Note: the PDK is modified. The flow below ran on IHP SG13G2 with a modified .lib file, in which the cells' delays, pin capacitances and power were randomly rescaled. The results are therefore not those of the original IHP SG13G2. The other PDK files (.lef, .gds, wire RC) are unchanged.

File: config.mk
export PLATFORM = ihp-sg13g2
export DESIGN_NAME = seq_mag_comp
export DESIGN_NICKNAME = d
export VERILOG_FILES = /design/src/rtl/seq_mag_comp.sv
export SDC_FILE = /design/constraint.sdc
export NUM_CORES = 1
export LEC_CHECK = 0
export ABC_AREA = 1
export BUFFER_PORTS_ARGS = -buffer_cell sg13g2_buf_2
export CORE_MARGIN = 25
export CORE_UTILIZATION = 35
export CTS_BUF_LIST = sg13g2_buf_4
export CTS_CLUSTER_SIZE = 7
export DETAILED_ROUTE_END_ITERATION = 7
export LIB_FILES = /design/modified/sg13g2_stdcell_typ_1p20V_25C.lib
export PLACE_DENSITY_LB_ADDON = 0.12
export SLEW_MARGIN = 20
export SYNTH_ARGS = -nofsm -noshare
export SYNTH_HDL_FRONTEND = slang
export SYNTH_SLANG_ARGS = --single-unit
export TNS_END_PERCENT = 5
File: constraint.sdc
create_clock -name clk -period 2.3 [get_ports clk]
set_input_delay 0.46 -clock clk [delete_from_list [all_inputs] [get_ports clk]]
set_output_delay 0.46 -clock clk [all_outputs]
set_load 0.03 [all_outputs]
File: src/rtl/seq_mag_comp.sv
// Multi-cycle MSB-first magnitude comparator: DIGIT bits per clock, early exit on the first
// differing digit, signed operands handled by flipping the MSB into offset-binary at latch time.
module seq_mag_comp #(
    parameter int WIDTH = 8,
    parameter int DIGIT = 2
) (
    input  logic             clk,
    input  logic             rst_n,
    input  logic             start,
    input  logic             signed_mode,
    input  logic [WIDTH-1:0] A,
    input  logic [WIDTH-1:0] B,
    output logic             busy,
    output logic             done,
    output logic             L,
    output logic             E,
    output logic             G
);
    localparam int N  = WIDTH / DIGIT;
    localparam int KW = (N > 1) ? $clog2(N) : 1;

    if (WIDTH % DIGIT != 0) begin : g_bad_digit
        $error("seq_mag_comp: WIDTH must be a multiple of DIGIT");
    end
    if (WIDTH < 2) begin : g_bad_width
        $error("seq_mag_comp: WIDTH must be at least 2");
    end

    typedef enum logic {IDLE, RUN} state_t;

    state_t           state_q, state_d;
    logic [WIDTH-1:0] a_q, a_d, b_q, b_d;
    logic [KW-1:0]    k_q, k_d;
    logic             busy_q, busy_d, done_q, done_d;
    logic             l_q, l_d, e_q, e_d, g_q, g_d;

    logic [WIDTH-1:0] a_sh, b_sh;
    logic [DIGIT-1:0] da, db;
    logic [WIDTH-1:0] msb_flip;

    assign a_sh     = a_q >> (k_q * DIGIT);
    assign b_sh     = b_q >> (k_q * DIGIT);
    assign da       = a_sh[DIGIT-1:0];
    assign db       = b_sh[DIGIT-1:0];
    assign msb_flip = {signed_mode, {(WIDTH-1){1'b0}}};

    always_ff @(posedge clk or negedge rst_n) begin
        if (!rst_n) begin
            state_q <= IDLE;
            a_q     <= '0;
            b_q     <= '0;
            k_q     <= '0;
            busy_q  <= 1'b0;
            done_q  <= 1'b0;
            l_q     <= 1'b0;
            e_q     <= 1'b0;
            g_q     <= 1'b0;
        end else begin
            state_q <= state_d;
            a_q     <= a_d;
            b_q     <= b_d;
            k_q     <= k_d;
            busy_q  <= busy_d;
            done_q  <= done_d;
            l_q     <= l_d;
            e_q     <= e_d;
            g_q     <= g_d;
        end
    end

    always_comb begin
        state_d = state_q;
        a_d     = a_q;
        b_d     = b_q;
        k_d     = k_q;
        busy_d  = busy_q;
        done_d  = 1'b0;
        l_d     = l_q;
        e_d     = e_q;
        g_d     = g_q;
        unique case (state_q)
            IDLE: begin
                if (start) begin
                    // Offset-binary: flipping the sign bit makes signed order match unsigned order.
                    a_d     = A ^ msb_flip;
                    b_d     = B ^ msb_flip;
                    k_d     = KW'(N - 1);
                    busy_d  = 1'b1;
                    l_d     = 1'b0;
                    e_d     = 1'b0;
                    g_d     = 1'b0;
                    state_d = RUN;
                end
            end
            RUN: begin
                if (da != db) begin
                    l_d     = (da < db);
                    g_d     = (da > db);
                    done_d  = 1'b1;
                    busy_d  = 1'b0;
                    state_d = IDLE;
                end else if (k_q == '0) begin
                    e_d     = 1'b1;
                    done_d  = 1'b1;
                    busy_d  = 1'b0;
                    state_d = IDLE;
                end else begin
                    k_d = k_q - KW'(1);
                end
            end
            default: state_d = IDLE;
        endcase
    end

    assign busy = busy_q;
    assign done = done_q;
    assign L    = l_q;
    assign E    = e_q;
    assign G    = g_q;
endmodule
File: ihp-sg13g2_excerpts/config.mk
# Some lines of ihp-sg13g2/config.mk
# The design's config.mk overrides what is set with ?=.
export DONT_USE_CELLS += \
sg13g2_lgcp_1 \
sg13g2_sighold \
sg13g2_slgcp_1 \
sg13g2_dfrbp_2
export IO_PLACER_V ?= Metal2
export IO_PLACER_H ?= Metal3
export MIN_ROUTING_LAYER    ?= Metal2
export MAX_ROUTING_LAYER    ?= Metal5
File: ihp-sg13g2_excerpts/tech.lef
# Some lines of ihp-sg13g2/lef/sg13g2_tech.lef
LAYER Metal1
  TYPE ROUTING ;
  DIRECTION HORIZONTAL ;
  PITCH 0.42 ;
  WIDTH 0.16 ;
END Metal1
LAYER Metal2
  TYPE ROUTING ;
  DIRECTION VERTICAL ;
  PITCH 0.48 ;
  WIDTH 0.20 ;
END Metal2
LAYER Metal3
  TYPE ROUTING ;
  DIRECTION HORIZONTAL ;
  PITCH 0.42 ;
  WIDTH 0.20 ;
END Metal3
LAYER Metal4
  TYPE ROUTING ;
  DIRECTION VERTICAL ;
  PITCH 0.48 ;
  WIDTH 0.20 ;
END Metal4
LAYER Metal5
  TYPE ROUTING ;
  DIRECTION HORIZONTAL ;
  PITCH 0.42 ;
  WIDTH 0.20 ;
END Metal5
# Some lines of ihp-sg13g2/lef/sg13g2_stdcell.lef
SITE CoreSite
  CLASS CORE ;
  SIZE 0.48 BY 3.78 ;
END CoreSite
File: ihp-sg13g2_excerpts/setRC.tcl
# Some lines of ihp-sg13g2/setRC.tcl
# Resistance in kohm and capacitance in pF, per um of wire. Final timing uses extracted values instead.
set_layer_rc -layer Metal2 -resistance 2.53519E-03 -capacitance 1.69121E-04
set_layer_rc -layer Metal3 -resistance 1.54329E-03 -capacitance 1.82832E-04
set_layer_rc -layer Metal4 -resistance 6.31424E-04 -capacitance 1.66454E-04
set_layer_rc -layer Metal5 -resistance 6.84051E-04 -capacitance 8.57431E-05
set_wire_rc -signal -resistance 2.07259E-03 -capacitance 1.73072E-04
set_wire_rc -clock -resistance 2.48603E-03 -capacitance 1.44812E-04
File: ihp-sg13g2_excerpts/modified/cells.lib
/* modified .lib (not the original values) */
/* Excerpt of the modified library that the flow read. Cells: for some kinds of gate, the type with
   the most total area after synthesis. Some cells of the worst setup path after layout are
   included. Some of that path's arcs have their delay table, with only the index points near the
   path's slews and loads. Further tables are examples, with their first few index points only.
   Other cells, attributes and tables are omitted. */
/* /design/modified/sg13g2_stdcell_typ_1p20V_25C.lib (modified) */
library (sg13g2_stdcell_typ_1p20V_25C) {
  delay_model : table_lookup;
  capacitive_load_unit (1,pf);
  leakage_power_unit : "1pW";
  time_unit : "1ns";
  voltage_unit : "1V";
  nom_voltage : 1.2;
  power_lut_template (POWER_7x7ds1) {
    variable_1 : input_transition_time;
    variable_2 : total_output_net_capacitance;
  }
  lu_table_template (TIMING_DELAY_7x7ds1) {
    variable_1 : input_net_transition;
    variable_2 : total_output_net_capacitance;
  }
  power_lut_template (passive_POWER_7x1ds1) {
    variable_1 : input_transition_time;
  }
  cell (sg13g2_a21oi_1) {
    area : 9.072;
    cell_leakage_power : 120.201;
    pin (Y) {
      direction : "output";
      function : "!((A1*A2)+B1)";
      max_capacitance : 0.3;
      timing () {
        related_pin : "A1";
        timing_sense : negative_unate;
        timing_type : combinational;
        cell_rise (TIMING_DELAY_7x7ds1) {
          index_1 ("0.0186, 0.0966");
          index_2 ("0.001, 0.0234");
          values ( \
            "0.0450338, 0.171555", \
            "0.0697419, 0.202716" \
          );
        }
      }
    }
    pin (A1) {
      direction : "input";
      capacitance : 0.00322489;
    }
    pin (A2) {
      direction : "input";
      capacitance : 0.00326295;
    }
    pin (B1) {
      direction : "input";
      capacitance : 0.00307977;
    }
  }
  cell (sg13g2_buf_1) {
    area : 7.2576;
    pin (X) {
      direction : "output";
      function : "A";
      max_capacitance : 0.3;
      timing () {
        related_pin : "A";
        timing_sense : positive_unate;
        timing_type : combinational;
        cell_rise (TIMING_DELAY_7x7ds1) {
          index_1 ("0.174, 0.3294");
          index_2 ("0.0234, 0.039, 0.0648");
          values ( \
            "0.201519, 0.252925, 0.337809", \
            "0.239191, 0.290499, 0.375" \
          );
        }
      }
    }
    pin (A) {
      direction : "input";
      capacitance : 0.00298767;
    }
  }
  cell (sg13g2_buf_16) {
    area : 45.36;
    cell_leakage_power : 1828.71;
    pin (X) {
      direction : "output";
      function : "A";
      max_capacitance : 4.8;
    }
    pin (A) {
      direction : "input";
      capacitance : 0.0225059;
    }
  }
  cell (sg13g2_dfrbpq_1) {
    area : 48.9888;
    cell_leakage_power : 811.72;
    pin (Q) {
      direction : "output";
      function : "IQ";
      max_capacitance : 0.3;
      timing () {
        related_pin : "CLK";
        timing_sense : non_unate;
        timing_type : rising_edge;
        cell_rise (TIMING_DELAY_7x7ds1) {
          index_1 ("0.0186, 0.0966");
          index_2 ("0.0648, 0.108");
          values ( \
            "0.2997, 0.406093", \
            "0.333435, 0.439898" \
          );
        }
      }
    }
    pin (CLK) {
      direction : "input";
      capacitance : 0.00276968;
      internal_power () {
        rise_power (passive_POWER_7x1ds1) {
          index_1 ("0.0186, 0.0966, 0.174");
          values ( \
            "0.0124829, 0.0120464, 0.0120762" \
          );
        }
      }
    }
    pin (D) {
      direction : "input";
      capacitance : 0.00141962;
    }
    pin (RESET_B) {
      direction : "input";
      capacitance : 0.00508666;
    }
    ff (IQ,IQN) {
      clear : "RESET_B'";
      clocked_on : "CLK";
      next_state : "D";
    }
  }
  cell (sg13g2_inv_1) {
    area : 5.4432;
    cell_leakage_power : 107.105;
    pin (Y) {
      direction : "output";
      function : "!(A)";
      max_capacitance : 0.3;
      timing () {
        related_pin : "A";
        timing_sense : negative_unate;
        timing_type : combinational;
        cell_rise (TIMING_DELAY_7x7ds1) {
          index_1 ("0.0186, 0.0966");
          index_2 ("0.001, 0.0234");
          values ( \
            "0.0242663, 0.100178", \
            "0.0470034, 0.150307" \
          );
        }
      }
    }
    pin (A) {
      direction : "input";
      capacitance : 0.00286745;
    }
  }
  cell (sg13g2_mux2_1) {
    area : 18.144;
    cell_leakage_power : 453.264;
    pin (X) {
      direction : "output";
      function : "(!S*A0)+(S*A1)";
      max_capacitance : 0.3;
      timing () {
        related_pin : "A0";
        timing_sense : positive_unate;
        timing_type : combinational;
        cell_rise (TIMING_DELAY_7x7ds1) {
          index_1 ("0.0186, 0.0966, 0.174");
          index_2 ("0.001, 0.0234");
          values ( \
            "0.0637652, 0.120764", \
            "0.0924288, 0.149696", \
            "0.111934, 0.169922" \
          );
        }
      }
      internal_power () {
        related_pin : "S";
        rise_power (POWER_7x7ds1) {
          index_1 ("0.0186, 0.0966, 0.174");
          index_2 ("0.001, 0.0234");
          values ( \
            "0.00553683, 0.005769", \
            "0.00548111, 0.00570151", \
            "0.00546208, 0.00563929" \
          );
        }
      }
    }
    pin (A0) {
      direction : "input";
      capacitance : 0.00261372;
    }
    pin (A1) {
      direction : "input";
      capacitance : 0.00271153;
    }
    pin (S) {
      direction : "input";
      capacitance : 0.00474729;
    }
  }
  cell (sg13g2_nand2_1) {
    area : 7.2576;
    cell_leakage_power : 77.1833;
    pin (Y) {
      direction : "output";
      function : "!(A*B)";
      max_capacitance : 0.3;
      timing () {
        related_pin : "A";
        timing_sense : negative_unate;
        timing_type : combinational;
        cell_rise (TIMING_DELAY_7x7ds1) {
          index_1 ("0.0186, 0.0966, 0.174");
          index_2 ("0.001, 0.0234");
          values ( \
            "0.0165841, 0.063408", \
            "0.0319051, 0.0945445", \
            "0.0395509, 0.119215" \
          );
        }
        cell_fall (TIMING_DELAY_7x7ds1) {
          index_1 ("0.0186, 0.0966, 0.174, 0.3294");
          index_2 ("0.001, 0.0234");
          values ( \
            "0.022009, 0.0906237", \
            "0.0386398, 0.120887", \
            "0.0480141, 0.146875", \
            "0.0608338, 0.187723" \
          );
        }
      }
      internal_power () {
        related_pin : "B";
        rise_power (POWER_7x7ds1) {
          index_1 ("0.0186, 0.0966");
          index_2 ("0.001, 0.0234, 0.039");
          values ( \
            "0.00212915, 0.00229019, 0.00226325", \
            "0.00196264, 0.0021416, 0.00214727" \
          );
        }
      }
    }
    pin (A) {
      direction : "input";
      capacitance : 0.00375171;
    }
    pin (B) {
      direction : "input";
      capacitance : 0.00387156;
    }
  }
  cell (sg13g2_nand2_2) {
    area : 10.8864;
    pin (Y) {
      direction : "output";
      function : "!(A*B)";
      max_capacitance : 0.6;
      timing () {
        related_pin : "A";
        timing_sense : negative_unate;
        timing_type : combinational;
        cell_rise (TIMING_DELAY_7x7ds1) {
          index_1 ("0.0186, 0.0966, 0.174, 0.3294");
          index_2 ("0.001, 0.0468");
          values ( \
            "0.0149247, 0.063286", \
            "0.0284495, 0.094427", \
            "0.0349844, 0.118963", \
            "0.0428188, 0.157205" \
          );
        }
      }
    }
    pin (A) {
      direction : "input";
      capacitance : 0.00726911;
    }
    pin (B) {
      direction : "input";
      capacitance : 0.00742707;
    }
  }
  cell (sg13g2_nand3_1) {
    area : 9.072;
    pin (Y) {
      direction : "output";
      function : "!(A*B*C)";
      max_capacitance : 0.3;
      timing () {
        related_pin : "A";
        timing_sense : negative_unate;
        timing_type : combinational;
        cell_fall (TIMING_DELAY_7x7ds1) {
          index_1 ("0.0186, 0.0966");
          index_2 ("0.001, 0.0234");
          values ( \
            "0.0320686, 0.131577", \
            "0.050677, 0.158469" \
          );
        }
      }
    }
    pin (A) {
      direction : "input";
      capacitance : 0.0037437;
    }
    pin (B) {
      direction : "input";
      capacitance : 0.00391234;
    }
    pin (C) {
      direction : "input";
      capacitance : 0.00387292;
    }
  }
  cell (sg13g2_nor2_1) {
    area : 7.2576;
    cell_leakage_power : 98.679;
    pin (Y) {
      direction : "output";
      function : "!(A+B)";
      max_capacitance : 0.3;
      timing () {
        related_pin : "A";
        timing_sense : negative_unate;
        timing_type : combinational;
        cell_rise (TIMING_DELAY_7x7ds1) {
          index_1 ("0.0186, 0.0966");
          index_2 ("0.001, 0.0234");
          values ( \
            "0.0327194, 0.134875", \
            "0.0511763, 0.159151" \
          );
        }
      }
    }
    pin (A) {
      direction : "input";
      capacitance : 0.00395288;
    }
    pin (B) {
      direction : "input";
      capacitance : 0.00379478;
    }
  }
  cell (sg13g2_o21ai_1) {
    area : 9.072;
    cell_leakage_power : 216.554;
    pin (Y) {
      direction : "output";
      function : "!((A1+A2)*B1)";
      max_capacitance : 0.3;
      timing () {
        related_pin : "A1";
        timing_sense : negative_unate;
        timing_type : combinational;
        cell_rise (TIMING_DELAY_7x7ds1) {
          index_1 ("0.0186, 0.0966, 0.174");
          index_2 ("0.001, 0.0234, 0.039");
          values ( \
            "0.0561469, 0.187847, 0.278027", \
            "0.0800926, 0.215067, 0.305484", \
            "0.0956626, 0.238363, 0.329111" \
          );
        }
      }
    }
    pin (A1) {
      direction : "input";
      capacitance : 0.00428187;
    }
    pin (A2) {
      direction : "input";
      capacitance : 0.00424256;
    }
    pin (B1) {
      direction : "input";
      capacitance : 0.00407623;
    }
  }
  cell (sg13g2_xnor2_1) {
    area : 14.5152;
    cell_leakage_power : 210.348;
    pin (Y) {
      direction : "output";
      function : "!(A^B)";
      max_capacitance : 0.3;
      timing () {
        related_pin : "A";
        timing_sense : non_unate;
        timing_type : combinational;
        cell_rise (TIMING_DELAY_7x7ds1) {
          index_1 ("0.0186, 0.0966");
          index_2 ("0.001, 0.0234");
          values ( \
            "0.0592917, 0.203192", \
            "0.0893122, 0.238255" \
          );
        }
      }
    }
    pin (A) {
      direction : "input";
      capacitance : 0.00640884;
    }
    pin (B) {
      direction : "input";
      capacitance : 0.00580067;
    }
  }
}
The following results are with the modified .lib, not the original.
; ---- Yosys cells after proc, flatten, opt, wreduce, memory -nomap -nowiden
; Index checks and enable logic that the tools add are counted.
[totals]
romBits = 0
in_bits = 20
output_inout_bits = 5
regBits = 24
mem_count = 0
ram_bits = 0
latch_bits = 0
[op_classes]
eq_ne = 7
shifts = 2
n_mul = 0
add_sub_neg = 1
order_cmp = 2
div = 0
reduce_logical = 6
n_mux = 23
bitwise_logic = 3
[op_table]
columns = op, count
row1 = $shr A8 B3 Y2, 2
row2 = $xor A8 B8 Y8, 2
row3 = $mux W1, 14
row4 = $pmux W1 S2, 5
row5 = $mux W2, 3
row6 = $ne A2 B2 Y1 const B, 3
row7 = $reduce_and A2 Y1, 3
row8 = $reduce_and A3 Y1, 2
row9 = $ne A2 B1 Y1 const B, 2
row10 = $pmux W2 S2, 1
row11 = $ne A3 B1 Y1 const B, 1
row12 = $gt A2 B2 Y1, 1
row13 = $logic_not A2 Y1, 1
row14 = $lt A2 B2 Y1, 1
row15 = $ne A2 B2 Y1, 1
row16 = $sub A2 B1 Y2 const B, 1
row17 = $not A1 Y1, 1

; ---- Logic depth before layout (Yosys ltp)
[depth]
ltp_word = 4
ltp_mapped = 11
ltp_nobuf = 11

; ---- Worst setup path after synthesis
; No wires, ideal clock.
[synth_path]
path_kind = register to register
startpoint = reg k_q[0]
endpoint = reg l_q, in the netlist L
stages_incl_launch_ff = 12
slack_ps = 1393
synth_period_minus_slack_ps = 907
t_arrival_ps = 804
required_ps = 2198
path_buffers = 1
cell_sequence = dfrbpq_1 -> buf_16 -> nand2_2 -> nand2_1 -> nand2_1 -> nand2_1 -> nand2_2 -> nand2_2 -> nand3_1 -> nand2_2 -> nand3_1 -> nand2_1
[synth_via]
elab_chain_len = 4
word_cells_on_any_way = 8
[synth_lines]
columns = item, line
row1 = from (decl), 33  ; logic [KW-1:0] k_q, k_d;
row2 = from (signal assigned), 62  ; k_q <= k_d;
row3 = $shr A8 B3 Y2 (on tied branches), "41, 42"
row4 = $lt A2 B2 Y1 / $ne A2 B2 Y1 (equally long branches), "97, 96"
row5 = $mux W1 / $ne A2 B1 Y1 (equally long branches), -
row6 = $pmux W1 S2 / $reduce_and A2 Y1 (equally long branches), -
row7 = to (signal assigned), 65  ; l_q <= l_d;
row8 = to (decl), 35  ; logic l_q, l_d, e_q, e_d, g_q, g_d;
; Parallel ways exist; a longest one is shown, timed or not. The select of a mux whose other input is x is not followed.
; A chain may end at the register's enable or synchronous reset.

; ---- Worst setup path in the final report
[layout_path]
startpoint = reg k_q[0]
endpoint = reg k_q[1]
[layout_via]
elab_chain_len = 4
word_cells_on_any_way = 11
[layout_lines]
columns = item, line
row1 = "$shr A8 B3 Y2, or another cell as far along", 41  ; assign a_sh = a_q >> (k_q * DIGIT);
row2 = $ne A2 B2 Y1 / $mux W2 (equally long branches), "96, 102"
row3 = $ne A2 B2 Y1 (no line) / $mux W2 (equally long branches), -
row4 = $reduce_and A3 Y1 (no line) / $pmux W2 S2 (equally long branches), -
; Parallel ways exist; a longest one is shown, timed or not. The select of a mux whose other input is x is not followed.

; ---- Use of the excerpt's cells after synthesis
[synth_cells_by_type]
columns = lib_cell, count, area_um2
row1 = dfrbpq_1, 24, 1175.7
row2 = mux2_1, 14, 254.0
row3 = nand2_1, 31, 225.0
row4 = nand2_2, 12, 130.6
row5 = nand3_1, 12, 108.9
row6 = buf_16, 1, 45.4
row7 = nor2_1, 6, 43.5
row8 = o21ai_1, 4, 36.3
row9 = xnor2_1, 2, 29.0
row10 = a21oi_1, 3, 27.2
row11 = inv_1, 4, 21.8
row12 = other types (11), 16, 186.9
row13 = all cells, 129, 2284.3

; ---- Slew, load and delay along the final worst setup path
; Extracted parasitics: loads include the wires, and delays are computed at the effective capacitance, not at the whole load.
[layout_path_start]
path_kind = register to register
launch_clock_arrival_ns = 0.2398
[layout_path_arcs]
columns = lib_cell, arc, edge_in_out, wire_delay_in_ns, in_slew_ns, fanout, load_cap_pF, cell_delay_ns
row1 = dfrbpq_1, CLK->Q, rise->rise, 0.0000, 0.0526, 7, 0.0668, 0.3182
row2 = buf_1, A->X, rise->rise, 0.0003, 0.2441, 8, 0.0395, 0.2715
row3 = nand2_1, A->Y, rise->fall, 0.0002, 0.1969, 2, 0.0108, 0.0948
row4 = nand2_1, B->Y, fall->rise, 0.0001, 0.0733, 1, 0.0046, 0.0414
row5 = nand2_1, A->Y, rise->fall, 0.0000, 0.0305, 1, 0.0077, 0.0456
row6 = nand2_2, A->Y, fall->rise, 0.0000, 0.0600, 2, 0.0141, 0.0386
row7 = nand2_2, A->Y, rise->fall, 0.0001, 0.0338, 1, 0.0094, 0.0373
row8 = nand2_2, A->Y, fall->rise, 0.0001, 0.0302, 3, 0.0145, 0.0319
row9 = nand3_1, A->Y, rise->fall, 0.0001, 0.0312, 2, 0.0146, 0.0962
row10 = nand2_2, A->Y, fall->rise, 0.0002, 0.1020, 5, 0.0342, 0.0774
row11 = nand3_1, A->Y, rise->fall, 0.0004, 0.0673, 1, 0.0062, 0.0677
row12 = nand2_1, A->Y, fall->rise, 0.0001, 0.0578, 1, 0.0018, 0.0261
[layout_path_end]
t_arrival_ns = 1.3885
required_ns = 2.4419
slack_ns = 1.0534

The following results are with the modified .lib, not the original.
==> results.ini <==
[clocking]
cts_max_level = 2
cts_inserted_buffers = 5
clk_transition_reported_paths_ns = 0.05
post_cts_sizing_count = 0
tritoncts_clock_tree = built
tritoncts_num_sinks = 24
cts_post_setup_buffers_inserted = 0
clk_latency_ns = 0.24
cts_root_buffer = sg13g2_buf_4
cts_max_path_buffers = 2
ctsHoldBuffers = 0

[synth]
number_of_instances_in_the_synthesized_netlist = 129
synth_warnings = 1
yosys.area.top_type = sg13g2_dfrbpq_1
syn_area_per_cell_sq_um = 17.71
synth_largest_type_area_fraction = 0.5147
synth.area.top_cells = sg13g2_dfrbpq_1 51%, sg13g2_mux2_1 11%, sg13g2_nand2_1 9.8%, sg13g2_nand2_2 5.7%, sg13g2_nand3_1 4.8%
synth.net_count = 149
flop_and_latch_count_out_of_synthesis = 24
synth_area_sq_mm = 0.002284
synth.yosys.seq_area_share = 0.5147
synth.distinct_cells = 22

[worst_hold_path]
worst_hold_path.num_cells = 2
worst_hold_path.endpoint = E$_DFFE_PN0P_
worst_hold_startpoint = E$_DFFE_PN0P_
type_of_the_tightest_min_delay_check = flip-flop to flip-flop

[setup_path]
worstPathCellList = buf_1, nand2_1, nand2_1, nand2_1, nand2_2, nand2_2, nand2_2, nand3_1, nand2_2, nand3_1, nand2_1
worst-endpoint-arrival_ns = 1.39
worst-path-max-fanout = 8
worst_path_dominant_cell_family = simple AND/OR/NAND/NOR gates
crit_path_capture_type = flip-flop
worstReg2RegStart = k_q[0]$_DFFE_PN0P_
setup.reg_to_reg.worst_slack_ns = 1.05
reg2regPathDepth = 11
cp_slowest_stage_delay_ns = 0.32
start_kind = flip-flop
capturing_point_of_the_worst_reg2reg_path = k_q[1]$_DFFE_PN0P_
cpMaxStageDelayCell = sg13g2_dfrbpq_1
worst_ep_required_time_ns = 2.44
worstSetupPathType = flip-flop to flip-flop
critPathBufInv = 1

[floorplan]
die_area_sq_mm = 0.01710
placementRows = 20
tapCellCount = 0
initial_utilization = 0.3769
io-pin-count = 25
die-height_um = 130.8
core_area_sq_mm = 0.006060
die_width_um = 130.8

[power_and_ir_drop]
ir_drop_uv = 5216
power.density_mw_per_mm2 = 740.3
power_leakage_nw = 239.2
fin_total_pwr_mw = 1.905

[global_route]
total_overflow_reported_by_the_global_router = 0
grt_max_degree = 9
grt_pass1_vias = 1020
grt_usage = 0.03357
wire_length_of_the_first_global_routing_pass_um = 6314
grt_antenna_before_repair = 0

[layout]
nets = 186
layout-drive-gt1-share = 0.3049
count_of_inserted_antenna_diode_cells = 0
fill_cells = 389
largestRegisters = a_q (8), b_q (8), k_q (2)
finish.instance_area_sq_mm = 0.002573
layout-area-overhead-vs-synth_pct = 12.63

[sta]
fin_crit_ns = 1.247
unrepaired_setup_endpoints_after_global_routing = false
slew_headroom = 0.8832
setup-violations-final = 0
fmax_mhz = 802.2
part_of_the_cycle_the_worst_path_needs = 0.5420
final-max-slew-violation-count = 0
drv_fanout = 0
number_of_failing_hold_endpoints_at_the_final_stage = 0
worst-slew-pin-transition_ns = 0.2929
skew_ns = 0.003709
fin_tns_setup_ns = 0

[routing]
detail_route.drc_violations = 0
detail_route.iter0.violations = 30
dr_total_vias = 919
ant_nets = 0
detail_route.first_pass.iterations = 4
avgViaCountPerCell = 5.604
drt-total-wl_um = 3935
post_drt_wl_per_cell_um = 23.99

[run]
maxCapViolations = 0

[run_status]
run_status = complete, no violations

[placement]
dpl_cell_area_sq_mm = 0.002500
detailed_place_hpwl_um = 3195
placement.io_buffers = 24
final_replace_weighted_congestion = 0.4623

through the flow:
step | hold slack, ns | setup slack (ns) | util | std cells
final | 0.2614 | 1.053 | 0.4246 | 164
after global routing | 0.2759 | 0.9260 | 0.4246 | 164
after CTS | 0.2621 | 1.046 | 0.4246 | 164
after detailed placement | 0.2485 | 0.9910 | 0.4126 | 159
after global placement | 0.2484 | 1.009 | 0.4126 | 159
after floorplan | 0.2346 | 1.393 | - | 129
Yosys cell counts:
library cell     number
sg13g2_buf_16         1
sg13g2_nor2_1         6
sg13g2_xnor2_1        2
sg13g2_nand2b_1       3
sg13g2_a21oi_2        1
sg13g2_nand4_1        1
sg13g2_inv_8          1
sg13g2_nand2_2       12
sg13g2_nand2b_2       1
sg13g2_nand3_1       12
sg13g2_inv_1          4
sg13g2_nand2_1       31
sg13g2_a21oi_1        3
sg13g2_mux2_1        14
sg13g2_nor3_1         2
sg13g2_nor2_2         3
sg13g2_buf_4          1
sg13g2_o21ai_1        4
sg13g2_buf_2          1
sg13g2_inv_4          1
sg13g2_nor3_2         1
sg13g2_dfrbpq_1      24
layer usage:
metal | wire, um | up-vias | GRT usage
Metal2 | 2144 | 389 | 0.07971
Metal4 | 23 | 0 | 0
Metal1 | - | 517 | -
Metal3 | 1766 | 13 | 0.05693
Metal5 | 0 | - | 0
cells in the final DEF, fill, tap and decap left out, types with 3 or more instances in the layout:
cell type / count
sg13g2_nor2_1: 6
sg13g2_nor2_2: 3
sg13g2_nand2_1: 31
sg13g2_dfrbpq_1: 24
sg13g2_nand3_1: 12
sg13g2_mux2_1: 14
sg13g2_buf_4: 5
sg13g2_o21ai_1: 4
sg13g2_a21oi_1: 3
sg13g2_nand2_2: 12
sg13g2_nand2b_1: 3
sg13g2_buf_2: 25
sg13g2_buf_1: 8
sg13g2_inv_1: 4
where the power goes:
| part | switching, mW | internal, mW |
|---|---|---|
| Sequential | 0.115 | 0.938 |
| Combinational | 0.409 | 0.269 |
| Clock | 0.0890 | 0.0840 |
| Total | 0.613 | 1.29 |
worst min-delay path, cell delays in order (launching register included):
cell and delay (ns):
sg13g2_dfrbpq_1 0.17, sg13g2_nand2_1 0.04, sg13g2_o21ai_1 0.03
worst max path at each step:
stage / endpoint / slack, ns / start / cells after the start
floorplan: L$_DFFE_PN0P_ / 1.39 / k_q[0]$_DFFE_PN0P_ / 11
global placement: b_q[0]$_DFFE_PN0P_ / 1.01 / rst_n / 3
detailed placement: b_q[0]$_DFFE_PN0P_ / 0.99 / rst_n / 3
CTS: k_q[0]$_DFFE_PN0P_ / 1.05 / k_q[0]$_DFFE_PN0P_ / 11
global route: L$_DFFE_PN0P_ / 0.93 / k_q[0]$_DFFE_PN0P_ / 11
finish: k_q[1]$_DFFE_PN0P_ / 1.05 / k_q[0]$_DFFE_PN0P_ / 11
logic make-up (layout without fill, tap and decap cells):
logic type,count (synthesis),count (layout),share of synthesized area
multiplexers,14,14,0.1112
flip-flops,24,24,0.5147
AND/OR/NAND/NOR,72,72,0.2748
AO/OA/AOI/OAI,8,8,0.03415
XOR/XNOR,2,2,0.01271
buffers and inverters,9,44,0.05242
layout make-up:
class | count | area (sq um) | share of cell area
multi-input combinational | 96 | 988.8 | 0.3843
inverter | 6 | 50.80 | 0.01975
clock buffer | 5 | 72.58 | 0.02821
timing repair buffer | 33 | 284.9 | 0.1107
sequential | 24 | 1176 | 0.4570
Note: power is estimated with default switching activity, not from simulation.
